File: src/rtl/alu_muldiv_sequencer.sv
// alu_muldiv_sequencer
//   Multi-cycle unsigned multiply / divide engine. It runs its arithmetic
//   through an attached combinational ALU: each cycle it drives one command
//   and one operand pair, and it uses the ALU's out/overflow in that same
//   cycle. MUL is shift-and-add and takes W cycles. DIV is restoring and
//   takes 2 cycles per bit: compare, then subtract.
//
// Ports
//   clk, reset                  rising-edge clock, synchronous active-high reset
//   req_valid/req_ready         request handshake; req_op 0=MUL 1=DIV
//   req_a, req_b                multiplicand/dividend, multiplier/divisor
//   rsp_valid/rsp_ready         response handshake; response held until accepted
//   rsp_result, rsp_remainder   product (mod 2^W) or quotient / remainder
//   rsp_flag                    MUL overflow or DIV divide-by-zero
//   alu_a, alu_b, alu_command   ALU command interface (4'hF = idle)
//   alu_out, alu_overflow       ALU result and carry/compare, same cycle

module alu_muldiv_sequencer #(
  parameter int unsigned BUS_WIDTH = 8
) (
  input  logic                 clk,
  input  logic                 reset,
  input  logic                 req_valid,
  output logic                 req_ready,
  input  logic                 req_op,
  input  logic [BUS_WIDTH-1:0] req_a,
  input  logic [BUS_WIDTH-1:0] req_b,
  output logic                 rsp_valid,
  input  logic                 rsp_ready,
  output logic [BUS_WIDTH-1:0] rsp_result,
  output logic [BUS_WIDTH-1:0] rsp_remainder,
  output logic                 rsp_flag,
  output logic [BUS_WIDTH-1:0] alu_a,
  output logic [BUS_WIDTH-1:0] alu_b,
  output logic [3:0]           alu_command,
  input  logic [BUS_WIDTH-1:0] alu_out,
  input  logic                 alu_overflow
);

  localparam int unsigned   CW       = (BUS_WIDTH > 1) ? $clog2(BUS_WIDTH) : 1;
  localparam logic [CW-1:0] CNT_LAST = CW'(BUS_WIDTH - 1);
  localparam logic [3:0]    CMD_ADD  = 4'h0;
  localparam logic [3:0]    CMD_SUB  = 4'h1;
  localparam logic [3:0]    CMD_LT   = 4'h9;
  localparam logic [3:0]    CMD_IDLE = 4'hF;

  typedef enum logic [2:0] {
    S_IDLE,
    S_MUL,
    S_DIV_CMP,
    S_DIV_SUB,
    S_DONE
  } state_t;

  state_t               state_q, state_d;
  logic [BUS_WIDTH-1:0] opa_q, opa_d;   // MUL: shifting multiplicand; DIV: dividend
  logic [BUS_WIDTH-1:0] opb_q, opb_d;   // MUL: multiplier; DIV: divisor
  logic [BUS_WIDTH-1:0] acc_q, acc_d;   // MUL: product; DIV: quotient (shifted in MSB first)
  logic [BUS_WIDTH-1:0] rem_q, rem_d;
  logic                 flag_q, flag_d;
  logic                 lost_q, lost_d; // a multiplicand bit has been shifted out
  logic                 qbit_q, qbit_d;
  logic [CW-1:0]        cnt_q, cnt_d;

  // Partial remainder shifted left by one, with the next dividend bit brought
  // in. hi is the bit that falls off the top. When hi=1 the true value is
  // >= 2^W > b, so the bit is taken regardless of the compare result, and the
  // subtraction mod 2^W still produces the right remainder.
  logic                 div_hi;
  logic [BUS_WIDTH-1:0] div_r;

  always_comb begin
    state_d       = state_q;
    opa_d         = opa_q;
    opb_d         = opb_q;
    acc_d         = acc_q;
    rem_d         = rem_q;
    flag_d        = flag_q;
    lost_d        = lost_q;
    qbit_d        = qbit_q;
    cnt_d         = cnt_q;
    req_ready     = 1'b0;
    rsp_valid     = 1'b0;
    rsp_result    = '0;
    rsp_remainder = '0;
    rsp_flag      = 1'b0;
    alu_a         = '0;
    alu_b         = '0;
    alu_command   = CMD_IDLE;
    div_hi        = rem_q[BUS_WIDTH-1];
    div_r         = {rem_q[BUS_WIDTH-2:0], opa_q[cnt_q]};

    case (state_q)
      S_IDLE: begin
        req_ready = 1'b1;
        if (req_valid) begin
          opa_d  = req_a;
          opb_d  = req_b;
          acc_d  = '0;
          rem_d  = '0;
          flag_d = 1'b0;
          lost_d = 1'b0;
          if (!req_op) begin
            cnt_d   = '0;
            state_d = S_MUL;
          end else if (req_b == '0) begin
            acc_d   = '1;
            rem_d   = req_a;
            flag_d  = 1'b1;
            state_d = S_DONE;
          end else begin
            cnt_d   = CNT_LAST;
            state_d = S_DIV_CMP;
          end
        end
      end

      S_MUL: begin
        alu_command = CMD_ADD;
        alu_a       = acc_q;
        alu_b       = opa_q;
        if (opb_q[cnt_q]) begin
          acc_d  = alu_out;
          flag_d = flag_q | alu_overflow | lost_q;
        end
        lost_d = lost_q | opa_q[BUS_WIDTH-1];
        opa_d  = opa_q << 1;
        if (cnt_q == CNT_LAST) state_d = S_DONE;
        else                   cnt_d   = cnt_q + CW'(1);
      end

      S_DIV_CMP: begin
        alu_command = CMD_LT;
        alu_a       = div_r;
        alu_b       = opb_q;
        qbit_d      = div_hi | ~alu_overflow;
        state_d     = S_DIV_SUB;
      end

      S_DIV_SUB: begin
        alu_command = CMD_SUB;
        alu_a       = div_r;
        alu_b       = opb_q;
        rem_d       = qbit_q ? alu_out : div_r;
        acc_d       = {acc_q[BUS_WIDTH-2:0], qbit_q};
        if (cnt_q == '0) begin
          state_d = S_DONE;
        end else begin
          cnt_d   = cnt_q - CW'(1);
          state_d = S_DIV_CMP;
        end
      end

      S_DONE: begin
        rsp_valid     = 1'b1;
        rsp_result    = acc_q;
        rsp_remainder = rem_q;
        rsp_flag      = flag_q;
        if (rsp_ready) state_d = S_IDLE;
      end

      default: state_d = S_IDLE;
    endcase
  end

  always_ff @(posedge clk) begin
    if (reset) begin
      state_q <= S_IDLE;
      opa_q   <= '0;
      opb_q   <= '0;
      acc_q   <= '0;
      rem_q   <= '0;
      flag_q  <= 1'b0;
      lost_q  <= 1'b0;
      qbit_q  <= 1'b0;
      cnt_q   <= '0;
    end else begin
      state_q <= state_d;
      opa_q   <= opa_d;
      opb_q   <= opb_d;
      acc_q   <= acc_d;
      rem_q   <= rem_d;
      flag_q  <= flag_d;
      lost_q  <= lost_d;
      qbit_q  <= qbit_d;
      cnt_q   <= cnt_d;
    end
  end

endmodule

File: config.mk
export PLATFORM = asap7
export DESIGN_NAME = alu_muldiv_sequencer
export DESIGN_NICKNAME = d
export VERILOG_FILES = /design/src/rtl/alu_muldiv_sequencer.sv
export SDC_FILE = /design/constraint.sdc
export NUM_CORES = 1
export LEC_CHECK = 0
export BUFFER_PORTS_ARGS = -buffer_cell BUFx4_ASAP7_75t_R
export CORE_AREA = 2 2 10.7 14.3
export CORNER = TC
export CTS_BUF_LIST = BUFx2_ASAP7_75t_R
export CTS_CLUSTER_SIZE = 10
export DETAILED_ROUTE_END_ITERATION = 10
export DIE_AREA = 0 0 12.7 16.3
export PLACE_DENSITY = 0.72
export SKIP_CTS_REPAIR_TIMING = 1
export SYNTH_ARGS = -nofsm -noshare
export SYNTH_HDL_FRONTEND = slang
export SYNTH_SLANG_ARGS = --single-unit
File: constraint.sdc
# times in ps, capacitances in fF
create_clock -name clk -period 580 [get_ports clk]
set_clock_uncertainty 20 [all_clocks]
set_input_delay 0 -clock clk [delete_from_list [all_inputs] [get_ports clk]]
set_output_delay 0 -clock clk [all_outputs]
set_load 3 [all_outputs]
* Yosys cells after proc, flatten, opt, wreduce, memory -nomap -nowiden
Index checks and enable logic that the tools add are counted.
** Cells by class
- Add/subtract/negate cells :: 2
- Bitwise gates (word level) :: 5
- Magnitude comparators :: 1
- Mux-type cells :: 44
- Reductions and logical operators :: 14
- Equality and inequality tests :: 12
** Operators by type and width (number)
- two-way mux 8 bit :: 11
- one-hot mux 8 bit (2 select lines) :: 4
- two-way mux 3 bit :: 11
- one-hot mux 8 bit (3 select lines) :: 1
- one-hot mux 3 bit (5 select lines) :: 1
- inequality test 2 bit, second input constant :: 6
- one-hot mux 4 bit (3 select lines) :: 1
- two-way mux 1 bit :: 10
- one-hot mux 3 bit (3 select lines) :: 1
- AND reduction 3 bit :: 3
- logical NOT 8 bit :: 1
- binary-select mux 1 bit (select 3 bit) :: 2
- == test 3 x 2 -> 1 bit, second input constant :: 2
- == test 3 bit, second input constant :: 2
- logical NOT 3 bit :: 2
- AND reduction 2 bit :: 3
- AND reduction 5 bit :: 1
- < comparator 3 x 4 -> 1 bit, second input constant :: 1
- OR 1 bit :: 4
- one-hot mux 1 bit (2 select lines) :: 2
- nonzero test 2 bit :: 2
- adder 3 x 1 -> 3 bit, second input constant :: 1
- == test 3 x 1 -> 1 bit, second input constant :: 1
- inequality test 3 bit, second input constant :: 1
- other kinds (4) :: 4
** Word-level totals
- Register bits after elaboration :: 41
- Output and inout bits :: 39
- Bits of input ports :: 30

* Depth between registers and ports, before layout
Gate-level depths: netlist of run 1.
- Word-level depth :: 5
- Depth in mapped cells :: 8
- Depth with buffers taken out :: 6

* Worst setup path before layout of run 1
No wires, ideal clock.
- Kind :: reg2reg
- Start point :: register state_q[1]
- End point :: register cnt_q[1]
- Stages on the path, launching flop included :: 7
- Path buffers :: 1
- Slack :: 303.8 ps
- Data arrival time :: 239.1 ps
- Period minus slack after synthesis :: 276.2 ps
- Path through :: DFFHQNx1 BUFx6f AND2x4 OA21x2 AND4x2 AND4x1 AO21x2
** Between the ends
- Longest elaborated chain between the ends :: 3
- Elaborated cells between the ends (all ways) :: 10
- Those cells by class :: eq/ne: 6; mux: 1; reduce/logical: 3
** Ends and longest elaborated chain
- from (decl) :: line 55 : state_t state_q, state_d;
- from (signal assigned) :: line 178 : state_q <= state_d;
- == test 3 x 2 -> 1 bit (tied with other cells) :: line 93 : case (state_q)
- inequality test 2 bit (no source line) (tied with other cells)
- AND reduction 5 bit (no source line)
- to (signal assigned) :: line 186 : cnt_q <= cnt_d;
- to (decl) :: line 63 : logic [CW-1:0] cnt_q, cnt_d;
Several ways; a longest one is shown, not always the timed one.
A chain may end at the register's enable or synchronous reset.

* Worst setup path after layout of run 1
- Start point :: register state_q[1]
- End point :: output port alu_b[4]
** Between the ends
- Longest elaborated chain between the ends :: 3
- Elaborated cells between the ends (all ways) :: 5
- Those cells by class :: eq/ne: 3; mux: 1; reduce/logical: 1
** Ends and longest elaborated chain
- == test 3 x 2 -> 1 bit :: line 93
- OR reduction 2 bit (no source line)
- one-hot mux 8 bit (2 select lines) (*) :: line 93
- to (decl) :: line 34 : output logic [BUS_WIDTH-1:0] alu_b,
Mark *: on every way between the ends. The rest lies on a longest branch, timed or not.

==> results.yml, run 1 <==
status:
  status: "complete, no violations"
synthesis:
  avgSynthCellArea_um2: 0.127
  yosysTopAreaCellShare: 0.279
  synth_xor_area_frac: 0.00749
  ys_seq_area_frac: 0.279
  synth_flop_cell: "DFFHQNx1"
  yosys.area.top_type: "DFFHQNx1"
  syn_nets: 366
  synth_comb_area_leader: "compound AO/OA/AOI/OAI gates"
  syn_inst: 336
  netlist_top_cells_area: "DFFHQNx1 28%, OA21x2 7.6%, NAND2x1 6.9%"
  ys_warn_count: 1
  synthesis.area_um2: 42.8
  synth_compound_area_frac: 0.332
  synth_adder_area_share: 0
  async_reset_ff_frac: 0
  yosysUniqueCellTypes: 39
  synth-seq-cells: 41
  synthSimpleGateAreaFrac: 0.280
grt:
  grt_max_degree: 33
  grt_use_total: 0.0590
  grt_pass1_vias: 3133
  overflow: 0
  grt_pass1_wl_mm: 1.61
floorplan:
  initial_core_util: 0.417
  rows: 44
  pin_count: 69
  dieArea_um2: 207
  die_h_um: 16.3
  core_area_um2: 103
  die_x_um: 12.7
route:
  drt-pass1-iter-count: 4
  drtIter0Drc: 82
  vias_per_cell: 6.56
  num_vias: 3609
  wl_m2_um: 390
  wl_per_cell_um: 1.97
  drc: 0
  finalWirelength_mm: 1.08
  wl_m3_um: 548
  ant_nets: 0
  routed-wl-m4_um: 92
final_layout:
  fin_nets: 491
  syn_to_final_growth_pct: 30.2
  drive_above_1_share: 0.561
  stdcell_area_um2: 55.8
  diodes: 0
power:
  p_total_uw: 311
  powerDensity_nw_per_um2: 5590
  power.leakage_uw: 0.0519
  peakVddDrop_mv: 1.91
sta:
  fin_tns_setup_ps: 0
  rsz0062_at_grt: "false"
  final_max_slew_viol_count: 0
  slew_headroom: 0.452
  period_minus_slack_ps: 401
  period_share: 0.692
  final-hold-violation-count: 0
  tightest_slew_ps: 175
  fmax_mhz: 2490
  setup_viol: 0
clocking:
  cts.clk_slew.worst_paths_ps: 40
  worstSkewPairLatency_ps: 57
  cts_max_level: 2
  cts_made_buffers: 5
  clock_path_buffers: 2
  cts.sinks: 41
  cts_root_buf: "BUFx2"
  tritoncts: "built"
worst_setup_path:
  cp-end-kind: "output pin"
  crit_arrival_ps: 381
  worstPathMaxFanout: 14
  path_class: "flip-flop to output pin"
  critPathLaunchType: "flip-flop"
  cp.required_ps: 560
place:
  place.gp.congestion: 0.563
  numPortBuffers: 68
  placed_area_um2: 49.7
  dpl.hpwl_um: 813
worst_hold_path:
  worstHoldPathType: "input port to flip-flop"
flow_run:
  maxCapViolCount: 0
==> sequential cells by signal, indices dropped and copies added, names as in the netlist <==
name,count
lost_q,1
rem_q,8
opa_q,8
cnt_q,3
qbit_q,1
state_q,3
opb_q,8
flag_q,1
acc_q,8
==> critical path, cell delays in order (launching register included) <==
cell      delay (ps)
DFFHQNx1         112
INVx1             49
NAND2x1           92
OAI22x1           29
BUFx4             37
==> cell type report <==
cell class	instances	area, µm²
Tap cell	88	2.57
Fill cell	559	46.9
Sequential cell	41	12.0
Clock inverter	3	0.219
Multi-Input combinational cell	233	26.5
Inverter	37	1.74
Clock buffer	5	0.365
Timing Repair Buffer	143	12.4
==> cells in the final DEF (no fill, tap or decap), drive strengths merged <==
cell    synthesis  routed
AO31            2       2
OA211          13      13
OA222          15      15
XNOR2           2       2
AO21            7       7
BUF            25     148
AND4            5       5
OAI21           3       3
AOI21           1       1
AOI221         10      10
AOI211          3       3
DFFHQN         41      41
AND3            5       5
OAI22          14      14
AND2           21      21
INV            37      40
NOR2           34      34
OA21           32      32
OR3            10      10
AO32            3       3
OA22            1       1
OR2             7       7
OA33            1       1
NAND2          35      35
OR4             5       5
NAND3           4       4
==> worst paths after layout <==
check        slack [ps]  endpoint  cells after the start       start
max                 179  alu_b[4]                      4  state_q[1]
min reg2reg          44    flag_q                      1      flag_q
max reg2reg         225  acc_q[5]                      6  state_q[2]
min                   3  cnt_q[1]                      6       reset
==> cell usage after synthesis, types with 5 or more instances <==
library cell / number
OAI22x1: 14
BUFx2: 9
AND2x2: 17
AOI221x1: 10
OA222x2: 15
AND3x1: 5
BUFx6f: 9
OA21x2: 32
DFFHQNx1: 41
OR2x2: 7
NAND2x1: 34
BUFx3: 6
OA211x2: 13
AO21x1: 6
NOR2x1: 34
OR3x1: 9
INVx1: 32
==> power breakdown <==
part	total (µW)	internal [µW]	switching [µW]
Sequential	128	103	24.5
Combinational	143	73.2	69.8
Clock	40.8	10.8	29.9
==> cells by family (layout without fill, tap and decap cells) <==
group                     count (synthesis)  in the layout
and+or+nand+nor                         126            126
AOI/OAI and AO/OA                       105            105
buffers and inverters                    62            188
DFF                                      41             41
xor gates and xnor gates                  2              2
==> metal layers <==
| layer | GRT usage | share of wire |
|---|---|---|
| M7 | 0 | 0 |
| M6 | 0 | 0 |
| M5 | 0.0198 | 0.046 |
| M4 | 0.0218 | 0.085 |
| M3 | 0.124 | 0.51 |
| M2 | 0.119 | 0.36 |
==> per-stage QoR <==
step                setup slack, ps  hold WS, ps   util  std cells
detailed placement              234         24.1  0.484        467
global placement                240         23.9  0.484        467
global route                    164        0.538  0.543        550
floorplan                       304        -3.85      -        336
finish                          179         3.26  0.543        550
CTS                             183        -43.9  0.490        475
Note: power is estimated with default switching activity, not from simulation.
==> run 2: changes to the inputs <==
Settings changed: PLACE_DENSITY 0.72 to 0.74.
Clock period 580 ps to 350 ps, I/O delays scaled along.
==> results.yml, run 2 (synthesis results as in run 1) <==
status:
  status: "complete, no violations"
worst_setup_path:
  r2r_end: "acc_q[5]"
  cp-end-kind: "output pin"
  path_class: "flip-flop to output pin"
  crit_start: "state_q[2]"
  critPathLaunchType: "flip-flop"
  worstPathMaxFanout: 32
  rr_startpoint: "state_q[2]"
  reg2reg_depth: 6
  crit_arrival_ps: 324
  critPathCapture: "alu_b[0]"
  cp.required_ps: 330
  reg2reg_slack_ps: 37
place:
  place.gp.congestion: 0.571
  place_ws_ps: 50.7
  dpl.hpwl_um: 819
  placed_area_um2: 50.4
  numPortBuffers: 68
sta:
  fmax_mhz: 2910
  rsz0062_at_grt: "false"
  slew_headroom: 0.504
  final-hold-violation-count: 0
  period_share: 0.983
  period_minus_slack_ps: 344
  setup_viol: 0
  final_max_slew_viol_count: 0
  setup_ws_ps: 5.98
  tightest_slew_ps: 159
route:
  drtIter0Drc: 79
  wl_per_cell_um: 1.94
  finalWirelength_mm: 1.09
  drt-pass1-iter-count: 4
  drc: 0
  num_vias: 3640
  ant_nets: 0
  vias_per_cell: 6.47
grt:
  grt_pass1_vias: 3141
  grt_max_degree: 33
  overflow: 0
  grt_use_total: 0.0586
  grt_pass1_wl_mm: 1.59
floorplan:
  die_h_um: 16.3
  core_area_um2: 103
  die_x_um: 12.7
  rows: 44
  pin_count: 69
  initial_core_util: 0.417
  dieArea_um2: 207
power:
  powerDensity_nw_per_um2: 9240
  peakVddDrop_mv: 2.31
  power.leakage_uw: 0.0538
final_layout:
  layout_commonest_cell: "BUFx2"
  fillers: 560
  fin_nets: 504
  stdcell_area_um2: 56.9
  drive_above_1_share: 0.577
  final_cell_mix: "82 x BUFx2, 68 x BUFx4, 39 x DFFHQNx1"
  diodes: 0
  syn_to_final_growth_pct: 32.9
clocking:
  clock_path_buffers: 2
  tritoncts: "built"
  cts_max_level: 2
  cts.sinks: 41
  worstSkewPairLatency_ps: 56
  cts_made_buffers: 5
  cts_root_buf: "BUFx2"
  cts.clk_slew.worst_paths_ps: 41
worst_hold_path:
  worstHoldPathType: "input port to flip-flop"
flow_run:
  maxCapViolCount: 0
[run 2: cell types whose count changed in the layout (fill, tap and decap cells not counted), sizes merged]
cell / before / now
BUF: 148 / 161
[run 2: critical path, stage by stage, from the launching register on]
cell      delay, ps
DFFHQNx1         90
AND2x4           38
AND2x4           25
INVx4            30
OAI22x1          27
BUFx4            36
[run 2: layout make-up]
type	instances	area (µm²)	area share
timing repair buffer	156	13.5	0.238
inverter	37	1.74	0.0305
clock buffer	5	0.365	0.00641
clock inverter	3	0.233	0.00410
tap	88	2.57	0.0451
sequential	41	12.0	0.211
multi-input combinational	233	26.5	0.466
[run 2: routing by layer]
| metal | GRT usage | up-vias | routed length (µm) |
|---|---|---|---|
| M6 | 0 | 0 | 0 |
| M4 | 0.0210 | 35 | 110 |
| M3 | 0.126 | 204 | 557 |
| M7 | 0 | - | 0 |
| M2 | 0.116 | 1930 | 373 |
| M5 | 0.0194 | 0 | 52 |
| M1 | - | 1471 | - |
[run 2: how the worst min path moves through the flow]
stage	to	from	depth (start not counted)	slack [ps]
final	acc_q[0]	alu_out[0]	6	7
after global routing	acc_q[1]	alu_out[1]	6	4
after CTS	opb_q[5]	req_b[5]	2	-45
after detailed placement	opb_q[4]	req_b[4]	2	24
after global placement	opb_q[5]	req_b[5]	2	24
after floorplan	cnt_q[0]	reset	2	-4
[run 2: through the flow]
step	instances	utilization	hold slack, ps	power, µW	TNS [ps]
after detailed placement	475	0.491	24.3	443	0
after floorplan	336	-	-3.85	406	0
after CTS	483	0.497	-44.5	506	-0.235
final	563	0.554	7.00	526	0
after global placement	475	0.491	24.0	442	0
after global routing	563	0.554	4.18	544	0
[run 2: where the power goes]
group	leakage, µW	switching [µW]	internal [µW]	total, µW
Clock	0.000597	49.8	18.2	68.0
Sequential	0.00928	31.6	171	203
Combinational	0.0439	127	128	255
Total	0.0538	208	317	526
